[src/rtl/lcd_timing_driver_pkg.sv]
// Shared raster geometry and the screen_point type, used by the panel timing
// driver and by the pixel consumer so that both agree on the frame layout.
package lcd_timing_driver_pkg;

  localparam int SCREEN_WIDTH      = 480;
  localparam int SCREEN_HEIGHT     = 272;
  localparam int H_FRONT_PORCH     = 2;
  localparam int H_SYNC_WIDTH      = 41;
  localparam int H_BACK_PORCH      = 2;
  localparam int V_FRONT_PORCH     = 2;
  localparam int V_SYNC_WIDTH      = 10;
  localparam int V_BACK_PORCH      = 2;
  localparam int HORIZONTAL_PERIOD = 525;
  localparam int VERTICAL_PERIOD   = 286;

  localparam int POINT_X_W = 10;
  localparam int POINT_Y_W = 9;

  typedef struct packed {
    logic [POINT_X_W-1:0] x;
    logic [POINT_Y_W-1:0] y;
  } point_t;

endpackage

[src/rtl/timing_delay_line.sv]
// Fixed-depth shift register with asynchronous active-low clear; carries the
// raw raster strobes alongside the controller's colour latency.
module timing_delay_line #(
  parameter int DEPTH = 2,
  parameter int WIDTH = 3
) (
  input  logic             clock,
  input  logic             reset_n,
  input  logic [WIDTH-1:0] din,
  output logic [WIDTH-1:0] dout
);

  for (genvar gi = 0; gi < DEPTH; gi++) begin : g_stage
    logic [WIDTH-1:0] q;
    if (gi == 0) begin : g_first
      always_ff @(posedge clock or negedge reset_n) begin
        if (!reset_n) q <= '0;
        else          q <= din;
      end
    end else begin : g_next
      always_ff @(posedge clock or negedge reset_n) begin
        if (!reset_n) q <= '0;
        else          q <= g_stage[gi-1].q;
      end
    end
  end

  assign dout = g_stage[DEPTH-1].q;

endmodule

[src/rtl/lcd_timing_driver.sv]
// Raster timing generator for the RGB-parallel panel: publishes the current
// raster point and drives sync/DE/colour pins aligned PIXEL_LATENCY+1 later.
module lcd_timing_driver
  import lcd_timing_driver_pkg::*;
#(
  parameter int H_ACTIVE        = SCREEN_WIDTH,
  parameter int H_FRONT         = H_FRONT_PORCH,
  parameter int H_SYNC          = H_SYNC_WIDTH,
  parameter int H_BACK          = H_BACK_PORCH,
  parameter int V_ACTIVE        = SCREEN_HEIGHT,
  parameter int V_FRONT         = V_FRONT_PORCH,
  parameter int V_SYNC          = V_SYNC_WIDTH,
  parameter int V_BACK          = V_BACK_PORCH,
  parameter int PIXEL_LATENCY   = 2,
  parameter bit SYNC_ACTIVE_LOW = 1'b1
) (
  input  logic       clock,
  input  logic       reset_n,
  output point_t     screen_point,
  output logic       frame_start,
  input  logic [2:0] pixel_r,
  input  logic [1:0] pixel_g,
  input  logic [2:0] pixel_b,
  output logic       lcd_hsync,
  output logic       lcd_vsync,
  output logic       lcd_de,
  output logic [2:0] lcd_r,
  output logic [1:0] lcd_g,
  output logic [2:0] lcd_b
);

  localparam int H_TOTAL = H_ACTIVE + H_FRONT + H_SYNC + H_BACK;
  localparam int V_TOTAL = V_ACTIVE + V_FRONT + V_SYNC + V_BACK;

  localparam logic [POINT_X_W-1:0] H_LAST     = POINT_X_W'(H_TOTAL - 1);
  localparam logic [POINT_X_W-1:0] H_ACT_END  = POINT_X_W'(H_ACTIVE);
  localparam logic [POINT_X_W-1:0] HS_START   = POINT_X_W'(H_ACTIVE + H_FRONT);
  localparam logic [POINT_X_W-1:0] HS_END     = POINT_X_W'(H_ACTIVE + H_FRONT + H_SYNC);
  localparam logic [POINT_Y_W-1:0] V_LAST     = POINT_Y_W'(V_TOTAL - 1);
  localparam logic [POINT_Y_W-1:0] V_ACT_END  = POINT_Y_W'(V_ACTIVE);
  localparam logic [POINT_Y_W-1:0] VS_START   = POINT_Y_W'(V_ACTIVE + V_FRONT);
  localparam logic [POINT_Y_W-1:0] VS_END     = POINT_Y_W'(V_ACTIVE + V_FRONT + V_SYNC);

  localparam logic SYNC_OFF = SYNC_ACTIVE_LOW;
  localparam logic SYNC_ON  = ~SYNC_ACTIVE_LOW;

  logic [POINT_X_W-1:0] h_count;
  logic [POINT_Y_W-1:0] v_count;
  logic                 de_raw;
  logic                 hs_raw;
  logic                 vs_raw;
  logic [2:0]           strobe_dly;

  always_ff @(posedge clock or negedge reset_n) begin
    if (!reset_n) begin
      h_count <= '0;
      v_count <= '0;
    end else if (h_count == H_LAST) begin
      h_count <= '0;
      v_count <= (v_count == V_LAST) ? '0 : v_count + 1'b1;
    end else begin
      h_count <= h_count + 1'b1;
    end
  end

  assign screen_point = '{x: h_count, y: v_count};
  assign frame_start  = (h_count == '0) && (v_count == '0);

  assign de_raw = (h_count < H_ACT_END) && (v_count < V_ACT_END);
  assign hs_raw = (h_count >= HS_START) && (h_count < HS_END);
  assign vs_raw = (v_count >= VS_START) && (v_count < VS_END);

  // Strobes wait out the controller's colour latency before the output register.
  timing_delay_line #(
    .DEPTH (PIXEL_LATENCY),
    .WIDTH (3)
  ) u_strobe_delay (
    .clock   (clock),
    .reset_n (reset_n),
    .din     ({de_raw, hs_raw, vs_raw}),
    .dout    (strobe_dly)
  );

  always_ff @(posedge clock or negedge reset_n) begin
    if (!reset_n) begin
      lcd_de    <= 1'b0;
      lcd_hsync <= SYNC_OFF;
      lcd_vsync <= SYNC_OFF;
      lcd_r     <= '0;
      lcd_g     <= '0;
      lcd_b     <= '0;
    end else begin
      lcd_de    <= strobe_dly[2];
      lcd_hsync <= strobe_dly[1] ? SYNC_ON : SYNC_OFF;
      lcd_vsync <= strobe_dly[0] ? SYNC_ON : SYNC_OFF;
      lcd_r     <= strobe_dly[2] ? pixel_r : '0;
      lcd_g     <= strobe_dly[2] ? pixel_g : '0;
      lcd_b     <= strobe_dly[2] ? pixel_b : '0;
    end
  end

endmodule

[config.mk]
export PLATFORM = asap7
export DESIGN_NAME = lcd_timing_driver
export DESIGN_NICKNAME = d
export VERILOG_FILES = /design/src/rtl/lcd_timing_driver_pkg.sv /design/src/rtl/timing_delay_line.sv /design/src/rtl/lcd_timing_driver.sv
export SDC_FILE = /design/constraint.sdc
export NUM_CORES = 1
export LEC_CHECK = 0
export BUFFER_PORTS_ARGS = -buffer_cell BUFx4_ASAP7_75t_R
export CORE_AREA = 1 1 8.2 8.4
export CORNER = TC
export CTS_CLUSTER_SIZE = 12
export DETAILED_ROUTE_END_ITERATION = 8
export DIE_AREA = 0 0 9.2 9.4
export PLACE_DENSITY_LB_ADDON = 0.12
export SLEW_MARGIN = 20
export SYNTH_ARGS = -nofsm -noshare
export SYNTH_HDL_FRONTEND = slang
export SYNTH_SLANG_ARGS = --single-unit
[constraint.sdc]
# times in ps, capacitances in fF
create_clock -name clock -period 260 [get_ports clock]
set_input_delay 26 -clock clock [delete_from_list [all_inputs] [get_ports clock]]
set_output_delay 26 -clock clock [all_outputs]
set_load 0.5 [all_outputs]
==> results of run 1 <==
==> tightest hold or removal path: cells and delay by family <==
| kind | cells | cell delay (ps) |
|---|---|---|
| buffers and inverters | 2 | 39 |
| and+or+nand+nor | 1 | 18 |
==> routing by layer <==
metal	GRT usage	part of all wire
M2	0.1532	0.36
M3	0.1583	0.52
M4	0.02236	0.084
M5	0.02539	0.037
M6	0	0
M7	0	0
==> cell usage after synthesis <==
cell	count	share of area
OR5x1	4	0.019
AO31x2	1	0.0095
AND2x2	11	0.039
AOI22x1	1	0.0059
INVx1	34	0.060
BUFx6f	2	0.012
TIEHIx1	1	0.0018
INVx2	2	0.0047
OR2x2	6	0.021
AND5x1	2	0.0095
AO21x2	1	0.0041
AND4x1	3	0.012
AND4x2	1	0.0047
OAI21x1	2	0.0095
XNOR2x1	2	0.014
NOR3x1	1	0.0065
OA211x2	1	0.0047
AO21x1	4	0.014
NOR2x1	6	0.021
OA21x2	3	0.012
NAND3x1	2	0.013
AND3x1	8	0.028
OR4x1	7	0.029
XOR2x2	1	0.0065
NAND2x1	3	0.011
AND5x2	1	0.012
DFFASRHQNx1	36	0.55
XNOR2x2	5	0.033
OR3x1	8	0.028
==> power groups by stage <==
stage	sequential [mW]	combinational, mW	clock (mW)
floorplan	0.114	0.00627	0
global placement	0.114	0.0163	0
detailed placement	0.114	0.0164	0
CTS	0.110	0.0196	0.0988
global route	0.110	0.0210	0.104
finish	0.110	0.0197	0.0967
==> registers in the layout, indices dropped and copies added (netlist names) <==
signal                    cells
v_count                       9
h_count                      10
lcd_g                         2
lcd_b                         3
u_strobe_delay.dout           3
lcd_r                         3
lcd_de                        1
u_strobe_delay.g_stage.q      3
lcd_hsync                     1
lcd_vsync                     1
==> what timing repair did <==
| action | 4_1_cts | 5_1_grt |
|---|---|---|
| gates cloned | 0 | 0 |
| pin swaps | 2 | 4 |
| setup endpoints to repair | 1 | 4 |
| endpoints found under the hold margin | 44 | 0 |
| gates resized for setup | 1 | 0 |
| hold buffers | 12 | 0 |
| setup buffers | 15 | 3 |
==> kinds of logic (layout without fill, tap and decap cells) <==
logic type / count (synthesis) / after routing / share of synthesized area
compound gates: 13 / 13 / 0.06028
xor+xnor: 8 / 8 / 0.05319
buf+inv: 38 / 125 / 0.07683
flops: 36 / 36 / 0.5532
other cells: 1 / 36 / 0.001773
simple gates: 63 / 63 / 0.2547
==> layout by cell type, fill, tap and decap left out <==
| cell type | count |
|---|---|
| INVx2 | 2 |
| NAND2x1 | 3 |
| AND4x2 | 1 |
| OA21x2 | 3 |
| AND4x1 | 3 |
| XNOR2x1 | 2 |
| OR4x1 | 7 |
| BUFx3 | 29 |
| DFFASRHQNx1 | 36 |
| BUFx4 | 39 |
| XNOR2x2 | 5 |
| OA211x2 | 1 |
| TIEHIx1 | 36 |
| AO31x2 | 1 |
| INVx4 | 1 |
| BUFx4f | 1 |
| OR3x1 | 8 |
| INVx3 | 1 |
| OR2x2 | 6 |
| AO21x2 | 1 |
| AND5x2 | 1 |
| AND5x1 | 2 |
| OAI21x1 | 2 |
| AND3x1 | 8 |
| OR5x1 | 4 |
| AOI22x1 | 1 |
| BUFx10 | 1 |
| NAND3x1 | 2 |
| XOR2x2 | 1 |
| BUFx2 | 17 |
| INVx1 | 34 |
| AO21x1 | 4 |
| NOR2x1 | 6 |
| NOR3x1 | 1 |
| AND2x2 | 11 |
==> final cells by class <==
cell class | count | area (um^2) | area share
clock inverters | 2 | 0.1604 | 0.004490
flip-flops and latches | 36 | 13.65 | 0.3820
well taps | 54 | 1.575 | 0.04408
multi-input cells | 84 | 9.083 | 0.2543
clock buffers | 6 | 0.5686 | 0.01592
inverters | 36 | 1.604 | 0.04490
repair buffers | 81 | 7.509 | 0.2102
tie cells | 36 | 1.575 | 0.04408
==> through the flow <==
step	setup WS (ps)	setup TNS, ps
2_1_floorplan	9.771	0
3_5_place_dp	18.93	0
3_3_place_gp	18.73	0
4_1_cts	-3.272	-3.272
6_report	-0.9743	-0.9743
5_1_grt	-7.105	-7.105
==> worst paths after layout <==
kind                            cells past startpoint                             end  slack, ps              startpoint
worst min-delay path                                3                        lcd_r[0]          9              pixel_r[0]
min in group asynchronous                           4                      h_count[6]         16                 reset_n
max in group asynchronous                           5  u_strobe_delay.g_stage[0].q[2]        159                 reset_n
worst max register to register                      5                      v_count[6]          2              h_count[3]
worst max-delay path                                4                     frame_start         -1              h_count[2]
worst min register to register                      0                       lcd_vsync         39  u_strobe_delay.dout[0]
==> impl_results.md, run 1 <==
* Global-route wire length before repair at 817 um
* Flop pwr share at 0.487
* GRT Total Usage at 0.07387
* Seq/Total Area, Yosys at 0.5532
* Critical path buffers and inverters at 2
* Synthesized area at 24.67 um^2
* Final WS setup at -0.9743 ps
* Hold Crit Class: in -> reg
* Comb pwr share at 0.087
* Die W at a little over 9 um
* F_max at about 3800 MHz
* CP Max Fanout at 2
* Syn-to-layout area delta at 44.80%
* Diodes inserted at 0
* Failing checks: setup timing
* Nets at 290
* Power density over the cells at 6343 nW/um^2
* DRT M2 WL at 174 um
* Ports at 41
* CTS root buffer: BUFx2
* Pre-antenna DRT Iters at 2
* WS Path Type: reg -> out
* DR WL/cell at 1.463 um
* Largest net degree at the start of global routing at 27
* Post-synthesis register bit count at 36
* Starting density of the core at 0.4747
* Crit end category: output port
* Final RePlAce weighted congestion at 0.5193
* Kind of start point of the critical path: flop
* Detail Route Antenna Nets at 0
* Synthesis warning total at 1
* Final Power at between 0.2 and 0.25 mW
* Clk slew on worst S/H paths at 37 ps
* CP max-delay cell: DFFASRHQNx1
* Critical Path AT at about 230 ps
* Clock power share at 0.427
* Final period utilization at 1.004
* Num Clock Sinks at 36
* Switching power at 0.06773 mW
* Core area at 51.96 um^2
* DP HPWL at 346.8 um
* Max-cap violation count at 0
* Total CTS buffers at 5
* Port Buf Inserts at 40
* Outcome: finished with violations
* Net Sw Frac at 0.2989
* VDD IR max at 0.002374 V
* Slew at the pin with the worst max-slew slack at 114.9 ps
* Global route overflow at 0
* Share of cells above drive strength 1 at 0.4342
* TritonCTS clock tree: done
* Via/cell ratio at 5.507
* Final instance area at 35.72 um^2
* Residual DRC at 0
* CTS Buffer Depth at 2
* Vias in the first global route at between 1500 and 2000
* Fillers at 278
* Worst slew margin at 0.6409
* WL M4 at 41 um
* Cells after Synth at 159
* Post-Syn Area per Cell at ~0.16 um^2
* Initial DRC Count at 33
* Hold Slack at about 9 ps
* RSZ-0062 raised after global routing: yes
* Util after Layout at 0.6874
* Final wirelength at 490 um
* Placed insts at 300
* Crit-path max cell delay at about 66 ps
* # setup viols final at 1
* Placed cell areas at 32.79 um^2
* WP data required at 234 ps
* Die footprint at 86.48 um^2
* P_leak at 32.57 nW
* Non-Filler Instances at 335
* M3 wire len at 256 um
* Critical-path cell list: BUFx3 -> AND4x1 -> AND5x1 -> BUFx4f
* Final Hold Fails at 0
* Synth unique cells at 29
* Via count at 1845
* Std cell rows at 27
* Delay-heaviest family, CP: simple AND/OR/NAND/NOR gates
* H-tree depth at 2
* Slew Limit Fails at 0
* Vert. Die Dim at 9.400 um
* Final min period at 261.0 ps
* Final Skew at 5.092 ps
* Worst-Skew Late Latency at 52 ps
* Int Pwr at 0.1588 mW
(Power assumes the default switching activity.)
==> inputs of run 2 (changes only) <==
- CELL_PAD_IN_SITES_DETAIL_PLACEMENT: unset -> 1
- CELL_PAD_IN_SITES_GLOBAL_PLACEMENT: unset -> 1
- CORE_AREA: 1 1 8.2 8.4 -> 1 1 9 9.2
- DIE_AREA: 0 0 9.2 9.4 -> 0 0 10 10.2
==> run 2 against run 1 <==
  * Register-to-register slack improved by 5 ps
  * Die area rose by 18%
  * First-iteration DRC count rose by 12%
  * Critical path depth fell by 1
  * Via count fell by 0.54%
  * Largest power group unchanged
  * Sequential power barely moved
  * The run now ends clean
  * Global-route usage fell by 0.78 points
  * Combinational power barely moved
  * Routed wire length rose by 5.1%
  * Sequential share of layout area barely moved
  * Count of clock-buffer cells in the layout did not move
  * Power barely moved
==> impl_results.md, run 2 (synthesis results as in run 1) <==
* WS Path Type: reg -> out
* Vias in the first global route at 1938 (+6.1%)
* Share of cells above drive strength 1 at 0.4296 (-0.004561)
* Initial DRC Count at 37 (+12%)
* Final Power at 0.2264 mW (about the same)
* Clk slew on worst S/H paths at 35 ps (about the same)
* Pre-antenna DRT Iters at 4 (+2)
* Port Buf Inserts at 40 (unchanged)
* Via/cell ratio at 5.445 (-1.1%)
* CTS root buffer: BUFx2
* Core area at 64.30 um^2 (+24%)
* CP Max Fanout at 5 (+3)
* Final min period at 259.3 ps (-1.690 ps)
* Critical-path cell list: AND4x1 -> AND5x1 -> BUFx4f
* TritonCTS clock tree: done
* Comb pwr share at 0.086 (about the same)
* Largest register FFs at 10 (unchanged)
* Global route overflow at 0 (unchanged)
* Via count at 1835 (-0.54%)
* Residual DRC at 0 (unchanged)
* Outcome: finished clean
* Pre-CTS setup slack at 11.84 ps (-7.091 ps)
* Starting density of the core at 0.3837 (-0.09107)
* WP data required at 234 ps (about the same)
* Int Pwr at 0.1586 mW (-0.13%)
* DP HPWL at 375.7 um (+8.3%)
* CP max-delay cell: DFFASRHQNx1
* Clock power share at 0.427 (about the same)
* Final RePlAce weighted congestion at 0.5081 (-2.2%)
* Switching power at 0.06773 mW (about the same)
* Vert. Die Dim at 10.20 um (+8.5%)
* H-tree depth at 2 (unchanged)
* Crit-path max cell delay at 78 ps (+12 ps)
* Leading registers by flop count: h_count: 10 flops, v_count: 9 flops
* Hold Crit Class: in -> reg
* Slew Limit Fails at 0 (unchanged)
* Die footprint at 102.0 um^2 (+18%)
* Sequential standard cell area at 13.65 um^2 (unchanged)
* Final WS setup at 0.7157 ps (+1.690 ps)
* Worst-Skew Late Latency at 53 ps (about the same)
* Total Negative Setup Slacks at 0 ps (+0.9743 ps)
* Util after Layout at 0.5551 (-0.1323)
* Power density over the cells at 6343 nW/um^2 (about the same)
* Global-route wire length before repair at 852 um (+4.3%)
* Detail Route Antenna Nets at 0 (unchanged)
* CTS Buffer Depth at 2 (unchanged)
* Fillers at 483 (+74%)
* GR Util M2 at 0.1306 (-0.02255)
* Worst slew margin at 0.7927 (+0.1518)
* Diodes inserted at 0 (unchanged)
* Die W at 10 um (+8.7%)
* Crit end category: output port
* DR WL/cell at 1.528 um (+4.5%)
* Final wirelength at 515 um (+5.1%)
* VDD IR max at 0.002114 V (-11%)
* # setup viols final at 0 (-1)
* Slew at the pin with the worst max-slew slack at 66.33 ps (-48.57 ps)
* Global Route M3 Usage at 0.1464 (-0.01185)
* Net Sw Frac at 0.2992 (about the same)
* Total CTS buffers at 5 (unchanged)
* Largest net degree at the start of global routing at 26 (-3.7%)
* Footprint of the multi-input gates at 9.215 um^2 (+1.4%)
* M4 Usage GRT at 0.02404 (+0.001682)
* Critical Path AT at 233 ps (-2 ps)
* Max-cap violation count at 0 (unchanged)
* Syn-to-layout area delta at 44.68% (about the same)
* Flop pwr share at 0.487 (about the same)
* Kind of start point of the critical path: flop
* P_leak at 31.93 nW (-2.0%)
* Final period utilization at 0.9972 (-0.006500)
* Nets at 286 (-1.4%)
* F_max at 3857 MHz (+0.65%)
* GRT Total Usage at 0.06607 (-0.007800)
* Commonest non-fill, non-tap cells in the layout: BUFx4, DFFASRHQNx1, TIEHIx1
* Num Clock Sinks at 36 (unchanged)
* Final Hold Fails at 0 (unchanged)
* Final Skew at 4.662 ps (-0.4299 ps)
* Top reg by flops: h_count
* RSZ-0062 raised after global routing: yes
* Gr busiest metal: M3
* Std cell rows at 30 (+11%)
* Ports at 41 (unchanged)
* Most common cell after layout, fill and taps aside: BUFx4
## run 2: cell types whose count changed in the layout (fill, tap and decap cells not counted), sizes merged
| cell | change |
|---|---|
| BUF | -4 |
## run 2: what timing repair did
item	in CTS	in global routing
endpoints found under the setup margin	1	3
pin swaps	2	6
setup buffers	14	3
endpoints found under the hold margin	44	0
hold buffers	11	0
gates cloned	0	0
gates resized for setup	1	1
## run 2: metal layers
layer	wire, um	part of all wire
M7	0	0
M6	0	0
M5	21	0.041
M4	30	0.058
M3	271	0.53
M2	191	0.37
## run 2: layout make-up
type                            count  share of cell area
Sequential cell                    36              0.3824
Multi-Input combinational cell     84              0.2582
Timing Repair Buffer               77              0.2010
Tap cell                           60             0.04902
Inverter                           36             0.04493
Tie cell                           36             0.04412
Clock buffer                        6             0.01593
Clock inverter                      2            0.004493
## run 2: worst max-delay path, delay by kind of cell (launching register included)
family | cells | cell delay [ps]
buf+inv | 1 | 19
simple gates | 2 | 83
flops | 1 | 78
## run 2: metrics by stage
stage | instance area, um^2 | hold slack, ps | std cells
6_report | 35.69 | 8.766 | 337
5_1_grt | 35.69 | 3.643 | 337
4_1_cts | 35.47 | 6.554 | 336
3_5_place_dp | 32.79 | 41.74 | 304
3_3_place_gp | 32.79 | 41.08 | 304
2_1_floorplan | 26.20 | -0.6676 | 194
## run 2: power by group through the flow
stage	combinational (mW)	sequential, mW	clock (mW)
2_1_floorplan	0.00627	0.114	0
3_3_place_gp	0.0164	0.114	0
6_report	0.0194	0.110	0.0968
5_1_grt	0.0208	0.110	0.103
4_1_cts	0.0195	0.110	0.0986
3_5_place_dp	0.0165	0.114	0
## run 2: final timing paths
path	from	end	slack (ps)	depth (start not counted)
worst max-delay path	h_count[3]	frame_start	0.7	3
worst min-delay path	pixel_r[1]	lcd_r[1]	9	3
worst max register to register	h_count[2]	h_count[8]	7	5
worst min register to register	u_strobe_delay.dout[0]	lcd_vsync	39	0
max in group asynchronous	reset_n	lcd_b[0]	180	4
min in group asynchronous	reset_n	u_strobe_delay.g_stage[0].q[1]	9	3
==> inputs of run 3 (changes only) <==
- ABC_AREA: unset -> 1
- CORE_AREA: 1 1 9 9.2 -> 1 1 9.5 9.7
- DIE_AREA: 0 0 10 10.2 -> 0 0 10.5 10.7
- GPL_TIMING_DRIVEN: unset -> 0
==> run 3 against run 2 <==
  * Clock skew rose by 1.2 ps
  * Via count fell by 2.3%
  * Routed wire length fell by 5.4%
  * Synthesized area rose by 13%
  * Highest routed layer unchanged
  * Power fell by 0.49%
==> impl_results.md, run 3 <==
* Synth cell count leaders: DFFASRHQNx1, INVx1, NAND2x1
* Global-route wire length before repair at 829 um (-2.7%)
* Worst setup path startpoint: h_count[7]
* Diodes inserted at 0 (unchanged)
* Final period utilization at 0.9901 (-0.007099)
* Initial DRC Count at 7 (-81%)
* Syn-to-layout area delta at 36.53%
* Worst slew margin at 0.7712 (-0.02150)
* Num Clock Sinks at 36 (unchanged)
* CTS root buffer: BUFx2
* Via count at 1793 (-2.3%)
* CP Max Fanout at 2 (-3)
* Outcome: finished clean
* Critical Path AT at 231 ps (-2 ps)
* Ys flop type: DFFASRHQNx1
* DR WL/cell at 1.380 um (-9.7%)
* R2R depth at 6 (+1)
* Total Negative Setup Slacks at 0 ps (unchanged)
* Post-synthesis async set-or-reset flop share at 1.000 (unchanged)
* Port Buf Inserts at 40 (unchanged)
* Area leader, netlist: DFFASRHQNx1
* Power density over the cells at 5923 nW/um^2 (-6.6%)
* Final Hold Fails at 0 (unchanged)
* TritonCTS clock tree: done
* Final WS setup at 2.561 ps (+1.846 ps)
* Setup crit end: frame_start
* Vias in the first global route at 1826 (-5.8%)
* Leading registers by flop count: h_count: 10 flops, v_count: 9 flops
* Std cell rows at 31 (+3.3%)
* P_leak at 33.78 nW (+5.8%)
* Most common cell after layout, fill and taps aside: BUFx4
* Crit end category: output port
* Hold Slack at 10.49 ps (+1.722 ps)
* Starting density of the core at 0.3952 (+0.01149)
* Pre-CTS setup slack at 10.17 ps (-1.669 ps)
* GRT Total Usage at 0.05881 (-0.007261)
* Yosys top cell area share at 0.4898 (-0.06340)
* Util after Layout at 0.5395 (-0.01561)
* Post-synthesis register bit count at 36 (unchanged)
* Via/cell ratio at 5.079 (-6.7%)
* Clk slew on worst S/H paths at 36 ps (about the same)
* Final RePlAce weighted congestion at 0.4953 (-2.5%)
* Final min period at 257.4 ps (-1.846 ps)
* H-tree depth at 2 (unchanged)
* Most frequent cell after synthesis: DFFASRHQNx1
* Ports at 41 (unchanged)
* # setup viols final at 0 (unchanged)
* Seq/Total Area, Yosys at 0.4898 (-0.06340)
* Synthesis warning total at 1 (unchanged)
* Detail Route Antenna Nets at 0 (unchanged)
* CTS Buffer Depth at 2 (unchanged)
* Crit-path max cell delay at 75 ps (-3 ps)
* Die W at 10.50 um (+5.0%)
* Final Skew at 5.866 ps (+1.204 ps)
* Critical-path cell list: NAND2x2 -> NOR2x2 -> AND2x2 -> AND4x1 -> BUFx4f
* VDD IR max at 0.002041 V (-3.5%)
* Critical path buffers and inverters at 1 (unchanged)
* Synthesized area at 27.86 um^2 (+13%)
* Worst-Skew Late Latency at 53 ps (about the same)
* Global route overflow at 0 (unchanged)
* R2R Path End: h_count[3]
* Share of cells above drive strength 1 at 0.4227 (-0.006922)
* Slew at the pin with the worst max-slew slack at 73.21 ps (+6.879 ps)
* Final wirelength at 487 um (-5.4%)
* Post-Syn Area per Cell at 0.1523 um^2 (-1.9%)
* Residual DRC at 0 (unchanged)
* Top reg by flops: h_count
* Cells after Synth at 183 (+15%)
* Largest cells by area after synthesis: DFFASRHQNx1, XOR2x2, NAND2x1
* Commonest non-fill, non-tap cells in the layout: BUFx4, DFFASRHQNx1, TIEHIx1
* F_max at 3884 MHz (+0.72%)
* Nets at 300 (+4.9%)
* CP max-delay cell: DFFASRHQNx1
* Pre-antenna DRT Iters at 3 (-1)
* Sequential standard cell area at 13.65 um^2 (unchanged)
* Largest net degree at the start of global routing at 29 (+12%)
* Fillers at 506 (+4.8%)
* Kind of start point of the critical path: flop
* Critical path depth at 5 (+2)
* Die footprint at 112.4 um^2 (+10%)
* Core area at 70.51 um^2 (+9.7%)
* Reg2reg setup slack at 17 ps (+10 ps)
* WP data required at 234 ps (about the same)
* Delay-heaviest family, CP: simple AND/OR/NAND/NOR gates
* Footprint of the multi-input gates at 11.97 um^2 (+30%)
* Max-cap violation count at 0 (unchanged)
* Synth unique cells at 24 (-17%)
* Hold Crit Class: in -> reg
* Vert. Die Dim at 10.70 um (+4.9%)
* Total CTS buffers at 5 (unchanged)
* Slew Limit Fails at 0 (unchanged)
* DP HPWL at 358.5 um (-4.6%)
* Largest register FFs at 10 (unchanged)
* RSZ-0062 raised after global routing: yes
* WS Path Type: reg -> out
* Reg-to-Reg Start: h_count[7]
run 3: repair_timing:
item	in CTS	in global routing
pin swaps	4	4
hold endpoints to repair	44	0
gates resized for setup	1	0
hold buffers	11	0
setup endpoints to repair	1	1
setup buffers	11	3
run 3: worst min-delay path by stage:
stage / from / end / slack, ps / cells after the start
after floorplan: reset_n / lcd_hsync / -0.7 / 0
after CTS: pixel_b[0] / lcd_b[0] / 9 / 3
after detailed placement: u_strobe_delay.dout[0] / lcd_vsync / 43 / 0
after global placement: u_strobe_delay.dout[1] / lcd_hsync / 41 / 0
final: pixel_g[0] / lcd_g[0] / 10 / 3
after global routing: pixel_g[0] / lcd_g[0] / 7 / 3
run 3: cell families after synthesis:
group | Yosys count | synth area share
compound gates | 15 | 0.05965
xor+xnor | 12 | 0.06960
buf+inv | 42 | 0.07902
other cells | 1 | 0.001570
flops | 36 | 0.4898
simple gates | 77 | 0.3004
run 3: layout make-up:
type                       instances  area share
sequential                        36      0.3588
multi-input combinational        104      0.3147
timing repair buffer              65      0.1610
inverter                          40     0.04868
tap                               62     0.04753
tie                               36     0.04140
clock buffer                       7     0.01686
buffer                             2    0.009199
clock inverter                     1    0.001916
run 3: through the flow:
| stage | std cells | power [mW] | area, um^2 |
|---|---|---|---|
| after CTS | 350 | 0.2278 | 37.78 |
| after global placement | 320 | 0.1307 | 35.28 |
| final | 353 | 0.2253 | 38.04 |
| after global routing | 353 | 0.2337 | 38.04 |
| after floorplan | 218 | 0.1206 | 29.39 |
| after detailed placement | 320 | 0.1308 | 35.28 |
run 3: worst min-delay path, cell delays in order:
cell and delay, ps:
BUFx2 15, BUFx4 24, AND2x2 19
run 3: per-layer routing:
layer,global-route usage,share of wire,routed length (um),up-vias
M3,0.1206,0.50,242,52
M7,0,0,0,-
M5,0.02218,0.043,21,0
M2,0.1243,0.41,199,999
M1,-,-,-,720
M4,0.01983,0.047,23,22
M6,0,0,0,0
run 3: power breakdown:
group	internal, mW	switching, mW	leakage, nW
Combinational	0.00984	0.00953	27.1
Sequential	0.110	0.000523	5.93
Clock	0.0410	0.0546	0.793
